==> src/rtl/signed_sat_mac_if.sv <==
// Handshake bundle for the signed saturating MAC: operand stream in,
// frame result stream out.
interface signed_sat_mac_if #(
  parameter int IN_W  = 8,
  parameter int ACC_W = 16
);
  logic                    in_valid;
  logic                    in_ready;
  logic signed [IN_W-1:0]  in_a;
  logic signed [IN_W-1:0]  in_b;
  logic                    out_valid;
  logic                    out_ready;
  logic signed [ACC_W-1:0] out_sum;
  logic                    out_sat;

  // Producer of operand pairs / consumer of results
  modport master (
    output in_valid, in_a, in_b, out_ready,
    input  in_ready, out_valid, out_sum, out_sat
  );

  // The MAC itself
  modport slave (
    input  in_valid, in_a, in_b, out_ready,
    output in_ready, out_valid, out_sum, out_sat
  );
endinterface

==> src/rtl/signed_sat_mac.sv <==
// Streaming signed multiply-accumulate. LEN operand pairs per frame are
// multiplied (one register stage), summed with per-step saturation, and the
// frame result is presented with a sticky clamp flag.
module signed_sat_mac #(
  parameter int IN_W  = 8,
  parameter int ACC_W = 16,
  parameter int LEN   = 4
) (
  input  logic                clk,
  input  logic                rst,
  signed_sat_mac_if.slave     bus
);
  localparam int CNT_W = $clog2(LEN + 1);

  typedef enum logic [1:0] {IDLE, ACCUM, DRAIN, OUTPUT} state_t;

  state_t                  state;
  logic                    in_ready_q;
  logic                    out_valid_q;
  logic signed [ACC_W-1:0] out_sum_q;
  logic                    out_sat_q;
  logic [CNT_W-1:0]        count;
  logic signed [ACC_W-1:0] acc;
  logic                    sticky;
  logic signed [ACC_W-1:0] prod_reg;
  logic                    prod_vld;

  logic                    accept;
  logic signed [2*IN_W-1:0] a_ext, b_ext, prod_full;
  logic signed [ACC_W-1:0] prod_ext;
  logic        [ACC_W:0]   sum_wide;
  logic                    ovf;
  logic signed [ACC_W-1:0] acc_next;

  assign accept = bus.in_valid && in_ready_q;

  // Full-width signed product, then sign-extended to the accumulator width
  assign a_ext     = (2*IN_W)'(bus.in_a);
  assign b_ext     = (2*IN_W)'(bus.in_b);
  assign prod_full = a_ext * b_ext;
  assign prod_ext  = ACC_W'(prod_full);

  // One guard bit: overflow shows up as the top two bits disagreeing, and the
  // top bit alone tells which rail to clamp to.
  assign sum_wide = {acc[ACC_W-1], acc} + {prod_reg[ACC_W-1], prod_reg};
  assign ovf      = sum_wide[ACC_W] != sum_wide[ACC_W-1];
  assign acc_next = !ovf            ? sum_wide[ACC_W-1:0] :
                    sum_wide[ACC_W] ? {1'b1, {(ACC_W-1){1'b0}}} :
                                      {1'b0, {(ACC_W-1){1'b1}}};

  assign bus.in_ready  = in_ready_q;
  assign bus.out_valid = out_valid_q;
  assign bus.out_sum   = out_sum_q;
  assign bus.out_sat   = out_sat_q;

  // Product register stage: captures a product on every accepted pair
  always_ff @(posedge clk or posedge rst) begin
    if (rst) begin
      prod_reg <= '0;
      prod_vld <= 1'b0;
    end else begin
      prod_vld <= accept;
      if (accept) prod_reg <= prod_ext;
    end
  end

  // Frame FSM with accumulator; DRAIN waits for the product stage to empty
  // so the published sum includes the last product.
  always_ff @(posedge clk or posedge rst) begin
    if (rst) begin
      state       <= IDLE;
      in_ready_q  <= 1'b1;
      out_valid_q <= 1'b0;
      out_sum_q   <= '0;
      out_sat_q   <= 1'b0;
      count       <= '0;
      acc         <= '0;
      sticky      <= 1'b0;
    end else begin
      if (prod_vld) begin
        acc <= acc_next;
        if (ovf) sticky <= 1'b1;
      end
      case (state)
        IDLE: begin
          if (accept) begin
            count <= CNT_W'(1);
            if (LEN == 1) begin
              state      <= DRAIN;
              in_ready_q <= 1'b0;
            end else begin
              state <= ACCUM;
            end
          end
        end
        ACCUM: begin
          if (accept) begin
            count <= count + CNT_W'(1);
            if (count == CNT_W'(LEN - 1)) begin
              state      <= DRAIN;
              in_ready_q <= 1'b0;
            end
          end
        end
        DRAIN: begin
          if (!prod_vld) begin
            out_sum_q   <= acc;
            out_sat_q   <= sticky;
            out_valid_q <= 1'b1;
            state       <= OUTPUT;
          end
        end
        OUTPUT: begin
          if (bus.out_ready) begin
            out_valid_q <= 1'b0;
            acc         <= '0;
            sticky      <= 1'b0;
            count       <= '0;
            in_ready_q  <= 1'b1;
            state       <= IDLE;
          end
        end
        default: state <= IDLE;
      endcase
    end
  end
endmodule

==> src/flat_wrapper.sv <==
// flat-port wrapper written by rule: the top's interface ports become plain ports
module signed_sat_mac_flat 
#(
  parameter int IN_W  = 8,
  parameter int ACC_W = 16,
  parameter int LEN   = 4
)
  (clk, rst, bus_in_valid, bus_in_a, bus_in_b, bus_out_ready, bus_in_ready, bus_out_valid, bus_out_sum, bus_out_sat);
  signed_sat_mac_if #(.IN_W(IN_W), .ACC_W(ACC_W)) bus_i ();
  input  logic clk;
  input  logic rst;
  input wire logic [$bits(bus_i.in_valid)-1:0] bus_in_valid;
  input wire logic [$bits(bus_i.in_a)-1:0] bus_in_a;
  input wire logic [$bits(bus_i.in_b)-1:0] bus_in_b;
  input wire logic [$bits(bus_i.out_ready)-1:0] bus_out_ready;
  output wire logic [$bits(bus_i.in_ready)-1:0] bus_in_ready;
  output wire logic [$bits(bus_i.out_valid)-1:0] bus_out_valid;
  output wire logic [$bits(bus_i.out_sum)-1:0] bus_out_sum;
  output wire logic [$bits(bus_i.out_sat)-1:0] bus_out_sat;
  assign bus_i.in_valid = bus_in_valid;
  assign bus_i.in_a = bus_in_a;
  assign bus_i.in_b = bus_in_b;
  assign bus_i.out_ready = bus_out_ready;
  assign bus_in_ready = bus_i.in_ready;
  assign bus_out_valid = bus_i.out_valid;
  assign bus_out_sum = bus_i.out_sum;
  assign bus_out_sat = bus_i.out_sat;
  signed_sat_mac #(.IN_W(IN_W), .ACC_W(ACC_W), .LEN(LEN)) u_core (.clk(clk), .rst(rst), .bus(bus_i));
endmodule
==> config.mk <==
export PLATFORM = asap7
export DESIGN_NAME = signed_sat_mac_flat
export DESIGN_NICKNAME = d
export VERILOG_FILES = /design/src/rtl/signed_sat_mac_if.sv /design/src/rtl/signed_sat_mac.sv /design/src/flat_wrapper.sv
export SDC_FILE = /design/constraint.sdc
export NUM_CORES = 1
export LEC_CHECK = 0
export BUFFER_PORTS_ARGS = -buffer_cell BUFx2_ASAP7_75t_R
export CORE_ASPECT_RATIO = 0.75
export CORE_UTILIZATION = 59
export CORNER = TC
export DETAILED_ROUTE_END_ITERATION = 8
export GPL_TIMING_DRIVEN = 0
export PLACE_DENSITY = 0.88
export SYNTH_ARGS = -nofsm -noshare
export SYNTH_HDL_FRONTEND = slang
export SYNTH_SLANG_ARGS = --single-unit
==> constraint.sdc <==
# times in ps, capacitances in fF
create_clock -name clk -period 890 [get_ports clk]
set_input_delay 44.5 -clock clk [delete_from_list [all_inputs] [get_ports clk]]
set_output_delay 44.5 -clock clk [all_outputs]
set_load 1 [all_outputs]
==> results.txt, run 1 <==
clock period minus worst slack = 687 ps
Critical Path AT = 741 ps
Final ANT Viol Nets = 0
syn_area_per_cell = 0.129 um2
row cnt = 38
cts hold-fix bufs = 1
routed wire length per instance = 1.85 um
Rel. slew slack = 48.8%
Synthesis Warnings = 1
R2R setup slack = 237 ps
first-pass GRT wire length = 2600 um
Hold WS = 2.75 ps
# Max-Cap Violations = 0
Syn Std Cell Area = 84.7 um2
Reg area = 22.0 um2
worst slew pin tran = 164 ps
Num CTS Buffers = 9
Max Fclk = 1460 MHz
Worst setup EP type = register
Congestion Overflow GR = 0
Longest Clk Path Bufs = 2
sequential share of the synthesized area = 26.0%
share of cells above drive strength 1 = 43.0%
post_cts resized = 0
Yosys cell types = 36
Clk Latency, worst-skew pair = 62 ps
Max Clock Skew = 4.03 ps
Hold WC Path Type = in2async
vias in the first global route = 5,655
worst vdd ir = 3620 uV
Synth area leaders = DFFASRHQNx1 (26%), FAx1 (11%), XNOR2x2 (7.8%)
power density over the cells = 9090 nW/um2
largest area contributor in the netlist = DFFASRHQNx1
die area = 196 um2
ANT cells = 0
Pins Over Slew Limit = 0
Clk pwr share = 7.9%
P_sw = 333 uW
Root Driver = BUFx4
Filler cells = 666
H-Tree Depth = 3
core area = 141 um2
Clock transition at path regs = 20 ps
endpoints failing setup = 0
GR Util All Layers = 10.1%
Data required, critical path = 944 ps
Sw Share = 38.9%
Die W = 15.8 um
CTS tree = done
outcome = finished clean
FF+latch count, synth = 58
Iter 0 DRT Violations = 173
CP max FO = 9
RSZ-0062 raised after global routing = no
Critical R2R Launch = u_core.acc[5]$_DFF_PP0_
Detailed Routing Iterations Pass 1 = 4
cell count after synthesis = 658
TNS Setup = 0 ps
Startpoint Class = input port
Hold Vio Cnt, Final = 0
CTS Sinks = 58
Worst Reg-to-Reg Cells = 13
die height = 12.4 um
area added between synthesis and finish = 11.3%
Synth top area share = 26.0%
DRC violations left = 0
vias per inst = 7.09
fraction of registers with async set/reset = 100%
final worst path period share = 77.2%
footprint of the multi-input gates = 55.4 um2
Setup Buffers After CTS = 0
critical path class = in2reg
Routability Congestion = 0.553
Post-DP HPWL = 1240 um
via count of the routed design = 5,952
PortBufs = 29
Final nets = 825
routed wire length = 1550 um
sequential share of power = 21.5%
Comb power frac = 70.6%
FF-to-FF End = u_core.acc[13]$_DFF_PP0_
largest net degree at the start of global routing = 28
Most used DFF post-synth = DFFASRHQNx1
Cell Int Power = 523 uW
I/O pins = 39
initial core utilization = 59.9%
P_leak = 64.1 nW
## cells by family after synthesis
| kind of cell | after synthesis | share of synthesized area, % |
|---|---|---|
| other cells | 1 | 0.0517 |
| buf+inv | 138 | 8.54 |
| simple gates | 190 | 19.9 |
| xor+xnor | 72 | 13.8 |
| flops | 58 | 26.0 |
| compound gates | 137 | 18.1 |
| fa+ha+maj | 62 | 13.7 |
## critical path, stage by stage
cell,delay (ps)
BUFx2,20
INVx1,45
NOR2x1,35
FAx1,50
INVx1,21
FAx1,45
INVx1,21
FAx1,40
INVx1,20
FAx1,114
XOR2x2,59
NAND2x1,9
AO221x1,37
OA211x2,42
OR4x1,37
OA211x2,42
OR3x1,30
AO32x1,28
## final cells by class
type | instances | share of cell area (%)
tap | 76 | 2.35
sequential | 58 | 23.3
tie | 58 | 2.69
multi-input combinational | 461 | 58.8
clock buffer | 16 | 2.12
inverter | 104 | 4.84
buffer | 34 | 2.85
timing repair buffer | 32 | 3.00
## power by group through the flow
| stage | Clock, mW | Sequential [mW] | Combinational (mW) |
|---|---|---|---|
| 2_1_floorplan | 0 | 0.178 | 0.539 |
| 3_3_place_gp | 0 | 0.184 | 0.586 |
| 3_5_place_dp | 0 | 0.186 | 0.599 |
| 4_1_cts | 0.0680 | 0.184 | 0.603 |
| 5_1_grt | 0.0706 | 0.187 | 0.630 |
| 6_report | 0.0676 | 0.184 | 0.605 |
## metrics by stage
step	worst slack, ps	total power [mW]	util [%]	area, um2	std cells
after global placement	161	0.771	64.8	91.5	820
after CTS	208	0.855	66.7	94.2	839
after floorplan	231	0.718	-	87.2	715
after global routing	174	0.887	66.7	94.2	839
after detailed placement	148	0.785	65.2	92.1	822
final	203	0.856	66.7	94.2	839
## worst max path at each step
| stage | from | endpoint | slack, ps | depth (start not counted) |
|---|---|---|---|---|
| floorplan | bus_in_b[7] | u_core.prod_reg[15]$_DFFE_PP0P_ | 231 | 17 |
| global placement | bus_in_b[7] | u_core.prod_reg[15]$_DFFE_PP0P_ | 161 | 18 |
| detailed placement | bus_in_b[7] | u_core.prod_reg[15]$_DFFE_PP0P_ | 148 | 18 |
| CTS | bus_in_b[7] | u_core.prod_reg[15]$_DFFE_PP0P_ | 208 | 18 |
| global route | bus_in_b[7] | u_core.prod_reg[15]$_DFFE_PP0P_ | 174 | 18 |
| finish | bus_in_b[7] | u_core.prod_reg[15]$_DFFE_PP0P_ | 203 | 18 |
## cells in the final DEF (no fill, tap or decap), drive strengths merged, types with 23 or more instances in the layout
cell and count:
INV 104, BUF 82, AND2 63, DFFASRHQN 58, TIEHI 58, NAND2 50, XNOR2 49, FA 47
OA21 45, AO21 37, XOR2 23, NOR2 23
## layer usage
metal,track usage (%),up-vias,wire (um)
M7,0,-,1
M6,0,4,0
M5,1.80,6,37
M4,2.27,48,199
M3,20.8,463,786
M2,24.6,3295,524
M1,-,2136,-
## Yosys cell counts (3+ instances only)
library cell	instances
BUFx3	4
NAND2x1	50
AO32x1	3
OR3x1	8
DFFASRHQNx1	58
AND4x1	8
AND2x2	62
NOR2x1	23
XNOR2x1	8
OA22x2	7
OA222x2	4
FAx1	47
XNOR2x2	41
AO221x1	4
BUFx2	28
OR4x1	3
OA211x2	22
OAI21x1	5
OR2x2	20
OA21x2	45
AO21x1	36
AOI21x1	4
INVx1	104
AND3x1	14
MAJx2	15
XOR2x2	23
(Power assumes the default switching activity.)
==> run 2, diff against run 1 <==
--- a/config.mk
+++ b/config.mk
@@ -7,11 +7,11 @@
 export LEC_CHECK = 0
 export BUFFER_PORTS_ARGS = -buffer_cell BUFx2_ASAP7_75t_R
 export CORE_ASPECT_RATIO = 0.75
-export CORE_UTILIZATION = 59
+export CORE_UTILIZATION = 56
 export CORNER = TC
 export DETAILED_ROUTE_END_ITERATION = 8
 export GPL_TIMING_DRIVEN = 0
-export PLACE_DENSITY = 0.88
+export PLACE_DENSITY = 0.87
 export SYNTH_ARGS = -nofsm -noshare
 export SYNTH_HDL_FRONTEND = slang
 export SYNTH_SLANG_ARGS = --single-unit
==> constraint.sdc (replaced) <==
# times in ps, capacitances in fF
create_clock -name clk -period 570 [get_ports clk]
set_input_delay 28.5 -clock clk [delete_from_list [all_inputs] [get_ports clk]]
set_output_delay 28.5 -clock clk [all_outputs]
set_load 1 [all_outputs]
==> results.txt, run 2 (synthesized netlist as in run 1, its figures left out) <==
outcome = finished clean
die height = 12.6 um
Startpoint Class = input port
routed wire length = 1540 um
Post-DP HPWL = 1220 um
CTS Sinks = 58
setup ws final = 1.45 ps
Clock transition at path regs = 20 ps
core area = 149 um2
row cnt = 39
Detailed Routing Iterations Pass 1 = 4
Longest Clk Path Bufs = 2
Max Fclk = 1760 MHz
Num CTS Buffers = 9
vias per inst = 6.92
Worst setup EP type = register
pre-CTS worst setup slack = -121 ps
P_leak = 69.6 nW
Final ANT Viol Nets = 0
Crit path depth = 19
endpoints failing setup = 0
Congestion Overflow GR = 0
vias in the first global route = 5,709
Data required, critical path = 625 ps
Die W = 16.2 um
Max Clock Skew = 3.94 ps
worst path buffer plus inverter count = 6
PortBufs = 29
worst setup path endpoint = u_core.prod_reg[15]$_DFFE_PP0P_
R2R setup slack = 15 ps
Crit path largest cell delay = 51 ps
Iter 0 DRT Violations = 144
Critical Path AT = 623 ps
Root Driver = BUFx4
Critical R2R Launch = u_core.prod_reg[5]$_DFFE_PP0P_
ANT cells = 0
share of cells above drive strength 1 = 45.0%
Clk Latency, worst-skew pair = 62 ps
DRC violations left = 0
final worst path period share = 99.7%
critical path, cell by cell = BUFx2, BUFx2, NOR2x1, FAx1, INVx1, FAx1, INVx1, FAx1, INVx1, FAx1, BUFx3, XOR2x2, NAND2x1, AO221x1, OA211x2, OR4x1, OA211x2, OR3x1, AO32x1
Rel. slew slack = 46.4%
power density over the cells = 14,300 nW/um2
H-Tree Depth = 3
critical path startpoint = bus_in_a[0]
first-pass GRT wire length = 2560 um
Final nets = 848
CP max FO = 10
footprint of the multi-input gates = 55.8 um2
area added between synthesis and finish = 15.4%
Pins Over Slew Limit = 0
GR Util All Layers = 9.26%
worst vdd ir = 7270 uV
Hold Vio Cnt, Final = 0
RSZ-0062 raised after global routing = yes
routed wire length per instance = 1.78 um
commonest non-fill, non-tap cell in the layout = INVx1
Filler cells = 670
CP dominant cell by count = FAx1
die area = 205 um2
placed inst area = 93.3 um2
critical path class = in2reg
via count of the routed design = 5,975
worst slew pin tran = 172 ps
largest net degree at the start of global routing = 32
Final Core Density = 65.6%
Worst path slowest cell = FAx1
CTS tree = done
family with the most delay on the worst path = adder cells
Routability Congestion = 0.554
Power, Total = 1.40 mW
post-route insts no fill = 864
commonest non-fill, non-tap cells in the layout = INVx1 (102), DFFASRHQNx1 (58), TIEHIx1 (58), AND2x2 (57), NAND2x1 (50)
placed cell count = 823
initial core utilization = 56.8%
final instance area = 97.7 um2
Worst Reg-to-Reg Cells = 14
I/O pins = 39
# Max-Cap Violations = 0
Hold WC Path Type = in2reg
FF-to-FF End = u_core.acc[13]$_DFF_PP0_
Reg area = 22.0 um2
clock period minus worst slack = 569 ps
run 2: cell types whose count changed in the layout (fill, tap and decap cells not counted), sizes merged:
cell | before | now
BUF | 82 | 105
run 2: how the worst min path moves through the flow:
stage                                           endpoint  slack (ps)                   startpoint  depth (start not counted)
after floorplan              u_core.state[1]$_DFFE_PP0P_          44                bus_out_ready                          2
after global placement       u_core.count[2]$_DFFE_PP0P_          57  u_core.count[2]$_DFFE_PP0P_                          1
after detailed placement     u_core.count[2]$_DFFE_PP0P_          60  u_core.count[2]$_DFFE_PP0P_                          1
after CTS                 u_core.prod_reg[2]$_DFFE_PP0P_           5                 bus_in_valid                          3
after global routing      u_core.prod_reg[2]$_DFFE_PP0P_           5                 bus_in_valid                          3
final                     u_core.prod_reg[5]$_DFFE_PP0P_           7                 bus_in_valid                          3
run 2: power breakdown:
group	internal [mW]	switching, mW
sequential	0.217	0.0686
clock	0.0610	0.0424
combinational	0.591	0.420
total	0.869	0.531
run 2: cell type report:
class / count / area share [%]
clock buffer: 16 / 1.97
tap: 78 / 2.33
timing repair buffer: 58 / 5.24
tie: 58 / 2.60
multi-input combinational: 461 / 57.1
buffer: 31 / 3.58
inverter: 104 / 4.72
sequential: 58 / 22.5
run 2: what timing repair did:
action	CTS	global route
endpoints found under the setup margin	19	6
hold buffers	2	0
setup buffers	20	6
pin swaps	19	21
endpoints found under the hold margin	27	0
resized for setup	2	10
run 2: per-layer routing:
| layer | GRT usage [%] | wire [um] | vias to the layer above |
|---|---|---|---|
| M7 | 0 | 0 | - |
| M6 | 0 | 0 | 0 |
| M5 | 2.13 | 38 | 0 |
| M4 | 2.01 | 157 | 45 |
| M3 | 18.6 | 776 | 388 |
| M2 | 22.6 | 569 | 3361 |
| M1 | - | - | 2181 |
run 2: through the flow:
stage / hold slack, ps / setup TNS [ps]
floorplan: 43.7 / -213
global placement: 57.5 / -1058
detailed placement: 59.7 / -1167
CTS: 5.24 / 0
global route: 4.88 / -51.0
finish: 7.10 / 0
run 2: worst register-to-register path, stage by stage (launching register included):
cell,delay (ps)
DFFASRHQNx1,82
XNOR2x2,49
OR4x1,39
OA211x2,37
OA21x2,29
OA222x2,30
OR2x2,27
MAJx2,29
MAJx2,31
FAx1,40
BUFx3,27
XOR2x2,40
BUFx6f,24
OA222x2,35
OA21x2,22
==> run 3, diff against run 2 <==
==> constraint.sdc (replaced) <==
# times in ps, capacitances in fF
create_clock -name clk -period 570 [get_ports clk]
set_input_delay 85.5 -clock clk [delete_from_list [all_inputs] [get_ports clk]]
set_output_delay 85.5 -clock clk [all_outputs]
set_load 1 [all_outputs]
==> results.txt, run 3 (synthesized netlist as in run 1, its figures left out) <==
outcome = complete, but fails checks
violated checks = negative setup slack
Startpoint Class = input port
CP max FO = 10
RSZ-0062 raised after global routing = yes
routed wire length = 1690 um
critical path, cell by cell = BUFx3, AND2x4, FAx1, INVx1, FAx1, INVx1, FAx1, INVx1, FAx1, BUFx3, XOR2x2, NAND2x1, AO221x1, OA211x2, OR4x1, OA211x2, OR3x1, AO32x1
Power, Total = 1.40 mW
critical path class = in2reg
Clk pwr share = 5.9%
sequential share of power = 20.4%
Clk Latency, worst-skew pair = 61 ps
final worst path period share = 114%
Worst path slowest cell = FAx1
ANT cells = 0
Iter 0 DRT Violations = 107
Max Clock Skew = 3.69 ps
first-pass GRT wire length = 2730 um
P_leak = 74.7 nW
Congestion Overflow GR = 0
Pins Over Slew Limit = 0
Root Driver = BUFx4
clock period minus worst slack = 649 ps
row cnt = 39
Data required, critical path = 623 ps
Longest Clk Path Bufs = 2
Routability Congestion = 0.564
Post-DP HPWL = 1210 um
initial core utilization = 56.8%
vias per inst = 6.98
H-Tree Depth = 3
Sw Share = 38.4%
setup ws final = -78.8 ps
Cell Int Power = 864 uW
Final ANT Viol Nets = 0
Die W = 16.2 um
Worst setup EP type = register
Hold WS = 48.5 ps
GR Util All Layers = 9.94%
Comb power frac = 73.7%
CP dominant cell by count = FAx1
area added between synthesis and finish = 19.7%
CTS Sinks = 58
power density over the cells = 13,800 nW/um2
routed wire length per instance = 1.89 um
Critical Path AT = 702 ps
commonest non-fill, non-tap cells in the layout = INVx1 (102), BUFx3 (60), DFFASRHQNx1 (58), TIEHIx1 (58), NAND2x1 (50)
via count of the routed design = 6,230
worst vdd ir = 5450 uV
TNS Setup = -312 ps
Detailed Routing Iterations Pass 1 = 4
Num CTS Buffers = 9
Hold Vio Cnt, Final = 0
# Max-Cap Violations = 0
die height = 12.6 um
I/O pins = 39
DRC violations left = 0
endpoints failing setup = 6
Hold WC Path Type = in2async
vias in the first global route = 5,764
Final nets = 879
Max Fclk = 1540 MHz
worst slew pin tran = 167 ps
commonest non-fill, non-tap cell in the layout = INVx1
CTS tree = done
die area = 205 um2
Rel. slew slack = 47.8%
core area = 149 um2
share of cells above drive strength 1 = 46.9%
Clock transition at path regs = 19 ps
largest net degree at the start of global routing = 33
cts hold-fix bufs = 0
P_sw = 539 uW
PortBufs = 29
Crit path largest cell delay = 79 ps
[run 3: cell count changes in the layout (fill, tap and decap cells not counted), sizes merged]
cell / change
BUF: +28
[run 3: metrics by stage]
| stage | worst slack, ps | utilization, % | cells | cell area (um2) |
|---|---|---|---|---|
| 2_1_floorplan | -104 | - | 715 | 89.2 |
| 3_3_place_gp | -173 | 62.8 | 822 | 93.6 |
| 3_5_place_dp | -181 | 63.1 | 823 | 94.0 |
| 4_1_cts | -52.0 | 66.7 | 867 | 99.3 |
| 5_1_grt | -96.5 | 68.0 | 892 | 101 |
| 6_report | -78.8 | 68.0 | 892 | 101 |
[run 3: path summary, 6_finish.rpt]
path                                                  start                                end  slack (ps)  depth (start not counted)
worst max-delay path                            bus_in_a[3]    u_core.prod_reg[15]$_DFFE_PP0P_         -79                         18
worst min-delay path                                    rst  u_core.bus.out_sum[0]$_DFFE_PP0P_          48                          2
worst max register to register      u_core.acc[5]$_DFF_PP0_           u_core.acc[13]$_DFF_PP0_          15                         14
worst min register to register  u_core.count[2]$_DFFE_PP0P_        u_core.count[2]$_DFFE_PP0P_          58                          1
max in group asynchronous                               rst    u_core.bus.in_ready$_DFFE_PP1P_         432                          3
min in group clk                              bus_out_ready        u_core.state[1]$_DFFE_PP0P_          56                          3
[run 3: power by group through the flow]
stage,logic [mW],registers (mW),clock network (mW)
finish,1.03,0.286,0.0826
global placement,0.933,0.288,0
detailed placement,0.949,0.290,0
floorplan,0.859,0.278,0
CTS,1.00,0.287,0.0831
global route,1.07,0.291,0.0877
[run 3: critical path, delay by kind of cell]
kind                     cells  cell delay (ps)
adder cells (fa/ha/maj)      4              205
buffers and inverters        5              115
XOR/XNOR                     1               36
AND/OR/NAND/NOR              4              105
AO/OA/AOI/OAI                4              151
[run 3: area by class of cell]
cell class,instances,area (um2)
Tie cell,58,2.54
Multi-Input combinational cell,461,56.3
Tap cell,78,2.27
Clock buffer,13,1.41
Sequential cell,58,22.0
Inverter,104,4.61
Fill cell,642,47.6
Timing Repair Buffer,89,8.37
Buffer,31,3.86
[run 3: layer usage]
layer | vias up | track usage [%] | routed length (um) | part of all wire (%)
M1 | 2241 | - | - | -
M2 | 3445 | 24.2 | 568 | 34
M3 | 484 | 19.8 | 860 | 51
M4 | 58 | 2.52 | 213 | 13
M5 | 2 | 2.29 | 43 | 2.6
M6 | 0 | 0 | 0 | 0
M7 | - | 0 | 0 | 0
[run 3: timing repair]
item                       CTS  global route
setup endpoints to repair   22             7
pin swaps                   38            19
gates resized for setup     28             4
setup buffers               32            27
